<file path="config.mk">
export PLATFORM = asap7
export DESIGN_NAME = operand_entry
export DESIGN_NICKNAME = d
export VERILOG_FILES = /design/src/rtl/operand_entry.sv
export SDC_FILE = /design/constraint.sdc
export NUM_CORES = 1
export LEC_CHECK = 0
export BUFFER_PORTS_ARGS = -buffer_cell BUFx3_ASAP7_75t_R
export CELL_PAD_IN_SITES_DETAIL_PLACEMENT = 2
export CELL_PAD_IN_SITES_GLOBAL_PLACEMENT = 2
export CORE_MARGIN = 1
export CORE_UTILIZATION = 42
export CORNER = BC
export CTS_CLUSTER_SIZE = 16
export DETAILED_ROUTE_END_ITERATION = 16
export GPL_TIMING_DRIVEN = 0
export PLACE_DENSITY_LB_ADDON = 0.1
export REMOVE_ABC_BUFFERS = 1
export SETUP_SLACK_MARGIN = 30.0
export SYNTH_ARGS = -nofsm -noshare
export SYNTH_HDL_FRONTEND = slang
export SYNTH_SLANG_ARGS = --single-unit
</file>
<file path="constraint.sdc">
# times in ps, capacitances in fF
create_clock -name clk -period 961 [get_ports clk]
set_clock_uncertainty 5 [all_clocks]
set_input_delay 96.1 -clock clk [delete_from_list [all_inputs] [get_ports clk]]
set_output_delay 96.1 -clock clk [all_outputs]
set_load 5 [all_outputs]
</file>
<file path="src/rtl/operand_entry.sv">
// Keypad operand-entry stage: builds two 0-255 decimal operands digit by digit.
// Optional macro OPERAND_BACKSPACE_EN enables the 0xB backspace key.
module operand_entry #(
  parameter int MAX_DIGITS = 3
) (
  input  logic        clk,
  input  logic        rst,
  input  logic [3:0]  num,
  input  logic        load_num,
  output logic [7:0]  num_A,
  output logic [7:0]  num_B,
  output logic [15:0] num_o,
  output logic        signal_num
);

  typedef enum logic [1:0] {
    ENTER_A = 2'd0,
    ENTER_B = 2'd1,
    DONE    = 2'd2
  } state_t;

  localparam logic [1:0] MAX_CNT = 2'(MAX_DIGITS);

  state_t      state_q, state_d;
  logic        load_q;
  logic [3:0]  d2_q, d1_q, d0_q, d2_d, d1_d, d0_d;
  logic [1:0]  cnt_q, cnt_d;
  logic [7:0]  num_a_q, num_a_d, num_b_q, num_b_d;
  logic [15:0] num_o_q, num_o_d;
  logic        signal_q, signal_d;

  logic        key_ev_s;
  logic        is_digit_s;
  logic        digit_ok_s;
  logic [9:0]  cand_s;
  logic [9:0]  buf_val_s;

  // Three BCD digits to binary using shifts and adds only (x*100 = 64x+32x+4x).
  function automatic logic [9:0] bcd_to_bin(input logic [3:0] h, input logic [3:0] t,
                                            input logic [3:0] o);
    logic [9:0] hh, tt, oo;
    hh = {6'd0, h};
    tt = {6'd0, t};
    oo = {6'd0, o};
    return (hh << 6) + (hh << 5) + (hh << 2) + (tt << 3) + (tt << 1) + oo;
  endfunction

  assign key_ev_s   = load_num & ~load_q;
  assign is_digit_s = (num <= 4'd9);
  assign cand_s     = bcd_to_bin(d1_q, d0_q, num);
  assign buf_val_s  = bcd_to_bin(d2_q, d1_q, d0_q);
  // With cnt below the limit d2 is zero, so the candidate only needs d1, d0 and the key.
  assign digit_ok_s = (cnt_q < MAX_CNT) && (cand_s <= 10'd255);

  // Next-state, entry buffer and operand commit logic.
  always_comb begin
    state_d = state_q;
    d2_d    = d2_q;
    d1_d    = d1_q;
    d0_d    = d0_q;
    cnt_d   = cnt_q;
    num_a_d = num_a_q;
    num_b_d = num_b_q;
    if (key_ev_s) begin
      if (state_q == DONE) begin
        case (num)
          4'h0, 4'h1, 4'h2, 4'h3, 4'h4, 4'h5, 4'h6, 4'h7, 4'h8, 4'h9: begin
            state_d = ENTER_A;
            d2_d    = 4'd0;
            d1_d    = 4'd0;
            d0_d    = num;
            cnt_d   = (num != 4'd0) ? 2'd1 : 2'd0;
          end
`ifdef OPERAND_BACKSPACE_EN
          4'hA, 4'hB, 4'hC: begin
`else
          4'hA, 4'hC: begin
`endif
            state_d = ENTER_A;
            d2_d    = 4'd0;
            d1_d    = 4'd0;
            d0_d    = 4'd0;
            cnt_d   = 2'd0;
          end
          default: state_d = state_q;
        endcase
      end else begin
        case (num)
          4'h0, 4'h1, 4'h2, 4'h3, 4'h4, 4'h5, 4'h6, 4'h7, 4'h8, 4'h9: begin
            if (is_digit_s && digit_ok_s && !(cnt_q == 2'd0 && num == 4'd0)) begin
              d2_d  = d1_q;
              d1_d  = d0_q;
              d0_d  = num;
              cnt_d = cnt_q + 2'd1;
            end else begin
              cnt_d = cnt_q;
            end
          end
          4'hA: begin
            if (state_q == ENTER_A) begin
              num_a_d = buf_val_s[7:0];
              state_d = ENTER_B;
            end else begin
              num_b_d = buf_val_s[7:0];
              state_d = DONE;
            end
            d2_d  = 4'd0;
            d1_d  = 4'd0;
            d0_d  = 4'd0;
            cnt_d = 2'd0;
          end
`ifdef OPERAND_BACKSPACE_EN
          4'hB: begin
            d2_d  = 4'd0;
            d1_d  = d2_q;
            d0_d  = d1_q;
            cnt_d = (cnt_q != 2'd0) ? (cnt_q - 2'd1) : 2'd0;
          end
`endif
          4'hC: begin
            d2_d    = 4'd0;
            d1_d    = 4'd0;
            d0_d    = 4'd0;
            cnt_d   = 2'd0;
            state_d = ENTER_A;
          end
          default: state_d = state_q;
        endcase
      end
    end else begin
      state_d = state_q;
    end
  end

  // Output words derived from the next state so they are registered alongside it.
  always_comb begin
    num_o_d  = 16'h0000;
    signal_d = 1'b0;
    case (state_d)
      ENTER_A: num_o_d = {4'hA, d2_d, d1_d, d0_d};
      ENTER_B: num_o_d = {4'hB, d2_d, d1_d, d0_d};
      DONE:    signal_d = 1'b1;
      default: num_o_d = 16'h0000;
    endcase
  end

  // State and datapath registers with synchronous reset.
  always_ff @(posedge clk) begin
    if (rst) begin
      state_q  <= ENTER_A;
      load_q   <= 1'b0;
      d2_q     <= 4'd0;
      d1_q     <= 4'd0;
      d0_q     <= 4'd0;
      cnt_q    <= 2'd0;
      num_a_q  <= 8'd0;
      num_b_q  <= 8'd0;
      num_o_q  <= 16'hA000;
      signal_q <= 1'b0;
    end else begin
      state_q  <= state_d;
      load_q   <= load_num;
      d2_q     <= d2_d;
      d1_q     <= d1_d;
      d0_q     <= d0_d;
      cnt_q    <= cnt_d;
      num_a_q  <= num_a_d;
      num_b_q  <= num_b_d;
      num_o_q  <= num_o_d;
      signal_q <= signal_d;
    end
  end

  assign num_A      = num_a_q;
  assign num_B      = num_b_q;
  assign num_o      = num_o_q;
  assign signal_num = signal_q;

endmodule
</file>
# After elaboration in Yosys (flattened, before gate mapping)
# Index checks and enable logic that the tools add are counted.
# Widths: inputs -> output; s select.
# totals
output_inout_bits,33
reg_bits,50
# op_classes
muxes,27
addsub,11
magnitude_cmp,3
n_bitwise,4
eq_ne,15
n_reduce_logical,17
# ops
op,count
$mux 4,11
$pmux 16 s2,1
$pmux 4 s2,4
$eq 4x3->1 const B,4
$eq 4x4->1 const B,4
$mux 2,6
$pmux 2 s2,3
$reduce_or 12->1,1
$add 10x4->10,1
$add 10x5->10,1
$add 10x6->10,1
$add 10x7->10,1
$add 10x9->10,1
$le 10x8->1 const B,1
$reduce_or 10->1,1
$add 8x4->8,1
$add 8x5->8,1
$add 8x6->8,1
$add 8x7->8,1
$add 8x8->8,1
$eq 4x2->1 const B,2
$reduce_and 4->1,2
$logic_not 2->1,3
$eq 2x2->1 const B,2
other kinds (16),22

# Depth between registers and ports, before layout
# Gate-level depths: netlist (run 1).
# depth
word_depth,14
depth_mapped,14
ltp_nobuf,13

# Worst setup path before layout (run 1)
# Ideal clock, no wire load.
# synth_timing
path_type,in2reg
startpoint,in num[2]
endpoint,"reg num_o_q[4], in the netlist num_o[4]"
n_path_buf,2
cell_stages,12
setup_time_ps,9.4
slack_ps,564.2
arrival_time_ps,382.4
cell_sequence,BUFx2 INVx1 FAx1 FAx1 OR4x1 MAJx2 AOI211x1 AO221x1 XNOR2x2 OA21x2 BUFx6f AO32x2
# synth_via
elab_chain_cells,10
word_cells_on_any_way,35
# synth_rtl
element,line,rtl
from (decl),8,"input logic [3:0] num,"
$add 10x4->10,45,return (hh << 6) + (hh << 5) + (hh << 2) + (tt << 3) + (tt << 1) + oo;
$le 10x8->1,53,assign digit_ok_s = (cnt_q < MAX_CNT) && (cand_s <= 10'd255);
$logic_and 1x1->1,53,
$logic_and 1x1->1 (2 in a row),90,if (is_digit_s && digit_ok_s && !(cnt_q == 2'd0 && num == 4'd0)) begin
$mux 4,90,
$pmux 4 s2,88,case (num)
$mux 4,65,if (state_q == DONE) begin
$mux 4,64,if (key_ev_s) begin
$pmux 16 s2 *,139,case (state_d)
to (signal assigned),169,num_o_q <= num_o_d;
to (decl),29,"logic [15:0] num_o_q, num_o_d;"
# Every way passes the cells marked *; elsewhere a longest branch is shown, timed or not.
# A chain may end at the register's enable or synchronous reset.

# Final worst setup path (run 1)
# layout_timing
startpoint,reg d1_q[1]
endpoint,"reg num_o_q[4], in the netlist num_o[4]"
# layout_via
elab_chain_cells,14
# layout_rtl
element,line,rtl
from (decl),26,"logic [3:0] d2_q, d1_q, d0_q, d2_d, d1_d, d0_d;"
from (signal assigned),153,d1_q <= 4'd0;
from (signal assigned),164,d1_q <= d1_d;
$add 10x9->10,45,
$add 10x6->10 *,45,
$add 10x7->10 *,45,
$add 10x5->10 *,45,
$add 10x4->10 *,45,
$le 10x8->1 *,53,
$logic_and 1x1->1 *,53,
$logic_and 1x1->1 * (2 in a row),90,
$mux 4 *,90,
$pmux 4 s2 *,88,
$mux 4 *,65,
$mux 4 *,64,
$pmux 16 s2 *,139,
# Marked as above.

==> flow_summary.ini, run 1 <==
[run_status]
status = completed

[routing]
drt_iter0_markers = 52
m4_wirelength_um = 49
finalWirelength_um = 910
dr_wl_m3_um = 480
dr_total_vias = 3138
wl_m2_um = 358
dr.pass1.iters = 3
wl_per_cell_um = 2.000
drt-vias-per-instance = 6.897
top_layer_used = M5
ant_nets = 0
drc = 0

[timing]
tightest_slew_ps = 101.9
rsz0062_at_grt = no
setup_violations = 0
drv_slew = 0
hold_viol = 0
fin_setup_tns_ps = 0
fin_crit_sh_pct = 41.97
fmax_mhz = 2479
min_period_ps = 403.4
relSlewSlack_pct = 68.15

[setup_path]
r2r_cells = 9
critPathLaunchType = flop
cp_data_arrival_time_ps = 440
reg2reg_from = d1_q[1]
crit_type = flop to flop
r2r-end = num_o[4]
end_kind = flop
path_max_fanout = 16
worstPathRequired_ps = 998
ff2ff_setup_slack_ps = 558

[power]
swShare_pct = 29.34
p_int_uw = 118.2
power_density_nw_per_um2 = 3337
peakVddDrop_v = 0.001217
power_switching_uw = 49.09
p_clk_share_pct = 30.0
leakage_uw = 0.03373
seqPwrFrac_pct = 48.5
comb_power_share_pct = 21.6

[final_layout]
antenna_cells = 0
synthToLayoutAreaGrowth_pct = 10.72
final_layout_size_suffix_gt1_share_pct = 39.84
final_nets = 399
post-route-util_pct = 47.38
n_fill_cell = 687
multi_input_area_um2 = 26.91
regArea_um2 = 14.00

[clock_network]
cts_tree = built
cts.sinks = 48
clkLatencyLatePin_ps = 43
postCtsSetupBuffers = 0
cts_resized = 0
h-tree-depth = 2
clkTransAtPathRegs_ps = 34
holdBufCountCts = 0
clockBufferDepth = 2
cts_buffers = 5
cts_root_buffer = BUFx2

[placement]
dpl.hpwl_um = 710.5
io_buffers = 38
routabilityCongestion = 0.5416

[yosys]
syn_inst = 352
netlist_area_um2 = 45.29
async_flop_share_pct = 0
synth.distinct_cells = 39
synthFlopType = DFFHQNx1
yosysMostFrequentCell = INVx1
syn_avg_cell_area_um2 = 0.1287
yosysTopAreaCellShare_pct = 30.91
yosysTopAreaCell = DFFHQNx1
synthTopCellsByCount = INVx1, DFFHQNx1, AND2x2
ys_seq_elements = 48
synth_area_leaders = DFFHQNx1, FAx1, OA211x2
ys_seq_area_share_pct = 30.91
yosysWarnings = 1

[global_route]
grt_pass1_wl_mm = 1.506
grt_max_degree = 23
grt_usage_pct = 7.669
grt-ovfl-total = 0
grt_pass1_vias = 3115

[floorplan]
core_area_um2 = 105.8
io_pins = 40
std_cell_rows = 38
die-width_um = 12.38
start_util_pct = 42.79
dieArea_um2 = 153.3
die_h_um = 12.38

[hold_path]
hold_class = flop to flop
hp-start = num_B[5]
holdPathEnd = num_B[5]
hold_depth = 2

[run]
maxCapViolCount = 0
power groups by stage:
stage	sequential [µW]	combinational [µW]	clock (µW)
finish	81.1	36.1	50.2
global route	81.3	37.8	52.8
CTS	81.1	36.3	51.1
detailed placement	84.1	36.3	0
global placement	84.0	36.0	0
floorplan	83.4	29.2	0
worst max-delay path by stage:
stage,endpoint,depth (start not counted),slack [ps],startpoint
floorplan,d1_q[0],9,587,d1_q[1]
global placement,num_o[6],11,549,num[3]
detailed placement,d1_q[0],11,547,num[3]
CTS,d1_q[0],9,558,d1_q[1]
global route,num_o[8],9,538,d1_q[1]
finish,num_o[4],9,558,d1_q[1]
metrics by stage:
stage	instances	hold WS, ps	instance area (µm²)	power (µW)	setup slack, ps
floorplan	333	48.08	43.61	112.6	587.0
global placement	447	46.55	49.15	120.0	548.8
detailed placement	447	46.84	49.15	120.4	546.7
CTS	455	48.64	50.14	168.5	557.6
global route	455	49.30	50.14	171.9	537.6
finish	455	48.41	50.14	167.3	557.6
routing by layer:
metal | vias up | GRT usage [%]
M3 | 124 | 16.51
M1 | 1219 | -
M7 | - | 0
M6 | 0 | 0
M5 | 0 | 1.878
M4 | 23 | 1.868
M2 | 1772 | 16.86
registers in the layout (all words and copies together) (netlist names):
register,cells
num_B,8
d2_q,4
state_q,2
num_A,8
d0_q,4
d1_q,4
cnt_q,2
signal_num,1
num_o,14
load_q,1
cells by family (layout without fill, tap and decap cells):
| logic type | Yosys count | after routing | share of synthesized area (%) |
|---|---|---|---|
| and+or+nand+nor | 105 | 105 | 21.18 |
| AOI/OAI and AO/OA | 87 | 87 | 24.95 |
| buffers and inverters | 77 | 104 | 9.562 |
| DFF | 48 | 48 | 30.91 |
| adders and majority gates | 17 | 17 | 7.180 |
| xor gates and xnor gates | 17 | 17 | 6.117 |
| other | 1 | 1 | 0.09659 |
critical path, cell delays in order, from the launching register on:
cell,delay (ps)
DFFHQNx1,76
FAx1,90
XNOR2x1,31
AND4x1,26
AO32x1,23
AO21x1,16
AO221x1,23
XNOR2x2,40
OA21x2,34
AO32x2,33
final cells by class:
| type | instances | area share, % |
|---|---|---|
| Multi-Input combinational cell | 226 | 53.68 |
| Timing Repair Buffer | 38 | 6.630 |
| Clock buffer | 8 | 1.977 |
| Tie cell | 1 | 0.08723 |
| Sequential cell | 48 | 27.92 |
| Inverter | 58 | 5.292 |
| Tap cell | 76 | 4.420 |
cell usage in the layout, fill, tap and decap left out, types with 4 or more instances in the layout:
cell type	Yosys	routed
INVx1	55	55
DFFHQNx1	48	48
BUFx3	2	38
AND2x2	26	26
NOR2x1	23	23
OA211x2	23	23
NAND2x1	19	19
FAx1	14	14
AO21x1	12	12
AO32x2	10	10
XNOR2x2	9	9
OR3x1	9	9
OA21x2	9	9
AND4x1	7	7
AO32x1	7	7
AND3x1	7	7
OA221x2	6	6
BUFx2	13	6
XOR2x2	5	5
AO221x1	5	5
OR2x2	5	5
OAI21x1	4	4
OR4x1	4	4
OA31x2	4	4
Note: power is estimated with default switching activity, not from simulation.
==> run 2: changes to the inputs <==
--- a/config.mk
+++ b/config.mk
@@ -9,7 +9,7 @@
 export CELL_PAD_IN_SITES_DETAIL_PLACEMENT = 2
 export CELL_PAD_IN_SITES_GLOBAL_PLACEMENT = 2
 export CORE_MARGIN = 1
-export CORE_UTILIZATION = 42
+export CORE_UTILIZATION = 39
 export CORNER = BC
 export CTS_CLUSTER_SIZE = 16
 export DETAILED_ROUTE_END_ITERATION = 16
==> constraint.sdc (replaced) <==
# times in ps, capacitances in fF
create_clock -name clk -period 420 [get_ports clk]
set_clock_uncertainty 5 [all_clocks]
set_input_delay 42 -clock clk [delete_from_list [all_inputs] [get_ports clk]]
set_output_delay 42 -clock clk [all_outputs]
set_load 5 [all_outputs]
==> run 2 against run 1 <==
Net effect: non-clock buffer count up 6; total power rose to 2.6 times the previous value; cell count is 1.8% higher; clock power grew to 3.1 times the previous value; wire length grew 2.3%; critical path type unchanged; highest routed layer unchanged.
==> flow_summary.ini, run 2 (synthesized netlist as in run 1, its figures left out) <==
[timing]
fin_setup_tns_ps = 0
setup_violations = 0
min_period_ps = 383.0
hold_ws_ps = 4.363
fin_crit_sh_pct = 91.19
tightest_slew_ps = 99.08
drv_slew = 0
rsz0062_at_grt = no
hold_viol = 0
fmax_mhz = 2611
relSlewSlack_pct = 69.04

[final_layout]
post-route-util_pct = 45.37
antenna_cells = 0
synthToLayoutAreaGrowth_pct = 13.36
mostFrequentLayoutCells = INVx1, DFFHQNx1, BUFx3
largest_register_ffs = 14
final_layout_size_suffix_gt1_share_pct = 41.56
final_common_cell = INVx1
final_nets = 405

[global_route]
grt_use_m3_pct = 15.19
grt_pass1_wl_mm = 1.536
grt-ovfl-total = 0
use_m2_pct = 16.21
grt_use_m4_pct = 1.725
grt_usage_pct = 7.184
grt_max_degree = 23
grt.busiest_layer = M2
grt_pass1_vias = 3138

[setup_path]
end_kind = flop
critPathLaunchType = flop
r2r-end = num_o[8]
path_max_fanout = 16
reg2reg_from = d1_q[0]
critPathCapture = num_o[8]
ff2ff_setup_slack_ps = 37
worstPathRequired_ps = 459
critPathLaunch = d1_q[0]
r2r_cells = 10
crit_type = flop to flop
cp_data_arrival_time_ps = 422

[clock_network]
cts_root_buffer = BUFx4
h-tree-depth = 2
cts_buffers = 5
cts.sinks = 48
clkLatencyLatePin_ps = 44
clockBufferDepth = 2
holdBufCountCts = 0
clkTransAtPathRegs_ps = 22
cts_tree = built

[power]
swShare_pct = 26.88
p_int_uw = 312.5
seqPwrFrac_pct = 43.2
peakVddDrop_v = 0.003420
leakage_uw = 0.03534
p_clk_share_pct = 36.9
power_switching_uw = 114.9
power_density_nw_per_um2 = 8326
comb_power_share_pct = 19.9

[floorplan]
core_area_um2 = 113.2
dieArea_um2 = 163.2
start_util_pct = 40.02
die_h_um = 12.78
io_pins = 40
die-width_um = 12.78
std_cell_rows = 39

[routing]
ant_nets = 0
drc = 0
finalWirelength_um = 931
dr_wl_m3_um = 481
dr.pass1.iters = 4
m4_wirelength_um = 44
dr_total_vias = 3082
drt-vias-per-instance = 6.657
wl_per_cell_um = 2.011
wl_m2_um = 385
drt_iter0_markers = 60

[placement]
io_buffers = 38
dpl.hpwl_um = 733.7
routabilityCongestion = 0.5103

[run_status]
status = completed

[hold_path]
hold_class = input port to flop

[run]
maxCapViolCount = 0
## run 2: changes by cell type in the layout (fill, tap and decap cells not counted), sizes merged
cell	delta
BUF	+6
## run 2: layout make-up
type | instances | area, µm²
sequential | 48 | 14.04
fill | 744 | 61.82
tie | 1 | 0.04374
inverter | 58 | 2.654
timing repair buffer | 44 | 3.907
tap | 78 | 2.274
multi-input combinational | 226 | 26.91
clock buffer | 8 | 1.502
## run 2: worst min path at each step
stage	from	endpoint	depth (start not counted)
2_1_floorplan	rst	cnt_q[1]	1
4_1_cts	load_num	load_q	2
5_1_grt	load_num	load_q	2
6_report	load_num	load_q	2
3_5_place_dp	num_A[5]	num_A[5]	2
3_3_place_gp	num_B[2]	num_B[2]	2
## run 2: power groups by stage
stage,logic (µW),clock network [µW],registers [µW]
floorplan,66.7,0,191
global placement,82.7,0,192
detailed placement,83.5,0,192
CTS,83.8,160,185
global route,89.5,165,185
finish,85.1,158,185
## run 2: timing repair
| item | 4_1_cts | 5_1_grt |
|---|---|---|
| pin swaps | 0 | 2 |
| gates resized for setup | 2 | 1 |
| setup buffers | 0 | 6 |
| setup endpoints to repair | 24 | 19 |
## run 2: metal layers
layer	vias to the layer above	part of all wire, %
M1	1233	-
M2	1739	41
M3	84	52
M4	26	4.7
M5	0	2.0
M6	0	0
M7	-	0
## run 2: per-stage QoR
step	total power (µW)	cells	cell area, µm²	setup WS (ps)
floorplan	257.6	333	43.61	46.02
global placement	274.7	449	49.21	13.26
detailed placement	275.5	449	49.21	8.489
CTS	428.3	457	50.74	31.01
global route	439.7	463	51.34	27.39
finish	427.4	463	51.34	37.01
## run 2: worst max-delay path, cell delays in order, from the launching register on
cell	delay, ps
DFFHQNx2	67
FAx1	72
BUFx3	21
XNOR2x1	13
AND4x1	26
AO32x1	24
AO21x1	15
AO221x1	22
XNOR2x2	39
OA21x2	33
AO32x2	35
==> run 3: changes to the inputs <==
--- a/config.mk
+++ b/config.mk
@@ -14,6 +14,7 @@
 export CTS_CLUSTER_SIZE = 16
 export DETAILED_ROUTE_END_ITERATION = 16
 export GPL_TIMING_DRIVEN = 0
+export HOLD_SLACK_MARGIN = 10.0
 export PLACE_DENSITY_LB_ADDON = 0.1
 export REMOVE_ABC_BUFFERS = 1
 export SETUP_SLACK_MARGIN = 30.0
==> run 3 against run 2 <==
Net effect: setup slack better by 1.4 ps; register-to-register slack hardly changed; final area is 0.14% higher; die area stayed put; utilization is 0.064 points higher; non-clock buffer count is 1 higher; clock power hardly changed; total power hardly changed; worst hold slack better by 6.4 ps; combinational power hardly changed; via count is 0.42% higher; sequential share of layout area hardly changed; critical endpoint unchanged.
==> flow_summary.ini, run 3 (synthesized netlist as in run 1, its figures left out) <==
[run_status]
status = completed

[setup_path]
cp_top_family = compound AO/OA/AOI/OAI gates
crit_slowest_cell = FAx1
slowest_delay_ps = 72
worst-path-buf-inv = 1
crit_type = flop to flop
cp_data_arrival_time_ps = 421
crit_chain = FAx1 -> BUFx3 -> XNOR2x1 -> AND4x1 -> AO32x1 -> AO21x1 -> AO221x1 -> XNOR2x2 -> OA21x2 -> AO32x2
end_kind = flop
path_max_fanout = 16
worstPathRequired_ps = 459
critPathLaunchType = flop

[power]
power_density_nw_per_um2 = 8321
leakage_uw = 0.03539
total_power_uw = 427.8
peakVddDrop_v = 0.003419

[placement]
io_buffers = 38
routabilityCongestion = 0.5103
dpl.hpwl_um = 733.7
place_inst = 449

[run]
maxCapViolCount = 0

[clock_network]
cts.sinks = 48
cts_buffers = 5
clkTransAtPathRegs_ps = 22
cts_tree = built
cts_root_buffer = BUFx4
clkLatencyLatePin_ps = 44
clockBufferDepth = 2
h-tree-depth = 2

[final_layout]
final_layout_size_suffix_gt1_share_pct = 41.71
n_fill_cell = 745
antenna_cells = 0
final_nets = 406
synthToLayoutAreaGrowth_pct = 13.52
stdcell_count = 464
post-route-util_pct = 45.43
largest_register_ffs = 14
mostFrequentLayoutCells = INVx1, DFFHQNx1, BUFx3
final_common_cell = INVx1

[global_route]
grt_usage_pct = 7.185
grt_pass1_vias = 3141
grt_max_degree = 23
grt_pass1_wl_mm = 1.536
grt-ovfl-total = 0

[timing]
relSlewSlack_pct = 68.98
drv_slew = 0
rsz0062_at_grt = no
hold_ws_ps = 10.73
setup_violations = 0
min_period_ps = 381.6
tightest_slew_ps = 99.27
fmax_mhz = 2621
fin_crit_sh_pct = 90.85
fin_setup_tns_ps = 0
hold_viol = 0

[floorplan]
die-width_um = 12.78
dieArea_um2 = 163.2
core_area_um2 = 113.2
die_h_um = 12.78
start_util_pct = 40.02
io_pins = 40
std_cell_rows = 39

[hold_path]
hold_class = input port to flop

[routing]
drc = 0
finalWirelength_um = 932
wl_m2_um = 385
ant_nets = 0
dr_wl_m3_um = 481
m4_wirelength_um = 44
drt_iter0_markers = 55
drt-vias-per-instance = 6.670
wl_per_cell_um = 2.009
dr.pass1.iters = 4
dr_total_vias = 3095
==> run 3: metal layers <==
metal / global-route usage [%] / up-vias / share of wire [%]
M3: 15.13 / 84 / 52
M7: 0 / - / 0
M6: 0 / 0 / 0
M5: 1.756 / 0 / 2.3
M2: 16.23 / 1750 / 41
M1: - / 1235 / -
M4: 1.725 / 26 / 4.7
==> run 3: power by group <==
| part | internal [µW] | switching [µW] |
|---|---|---|
| Clock | 97.5 | 60.2 |
| Sequential | 178 | 6.29 |
| Combinational | 36.8 | 48.6 |
| Total | 313 | 115 |
==> run 3: final cells by class <==
cell class | count | area, µm² | share of cell area (%)
inverter | 58 | 2.654 | 5.162
sequential | 48 | 14.04 | 27.31
clock buffer | 8 | 1.502 | 2.921
timing repair buffer | 45 | 3.980 | 7.742
tie | 1 | 0.04374 | 0.08508
multi-input combinational | 226 | 26.91 | 52.35
tap | 78 | 2.274 | 4.424
==> run 3: worst register-to-register path: cells and delay by family (launching register included) <==
| kind | cells | stage delay [ps] |
|---|---|---|
| adder cells (fa/ha/maj) | 1 | 74 |
| XOR/XNOR | 2 | 53 |
| AO/OA/AOI/OAI | 5 | 135 |
| buffers and inverters | 1 | 21 |
| AND/OR/NAND/NOR | 1 | 26 |
| flip-flops | 1 | 67 |
==> run 3: per-stage QoR <==
| step | worst slack [ps] | instance area, µm² |
|---|---|---|
| 5_1_grt | 27.39 | 51.41 |
| 4_1_cts | 31.01 | 50.81 |
| 2_1_floorplan | 46.02 | 43.61 |
| 3_3_place_gp | 13.26 | 49.21 |
| 6_report | 38.43 | 51.41 |
| 3_5_place_dp | 8.489 | 49.21 |
==> run 3: path summary, 6_finish.rpt <==
kind	end	cells past startpoint	slack [ps]	startpoint
max	num_o[8]	10	38	d1_q[0]
min	cnt_q[1]	2	11	rst
max reg2reg	num_o[8]	10	38	d1_q[0]
min reg2reg	num_A[6]	2	47	num_A[6]
==> run 3: repair_timing <==
item / in CTS / in global routing
hold buffers: 1 / 0
pin swaps: 0 / 2
gates resized for setup: 2 / 1
endpoints found under the hold margin: 1 / 0
endpoints found under the setup margin: 24 / 19
setup buffers: 0 / 6
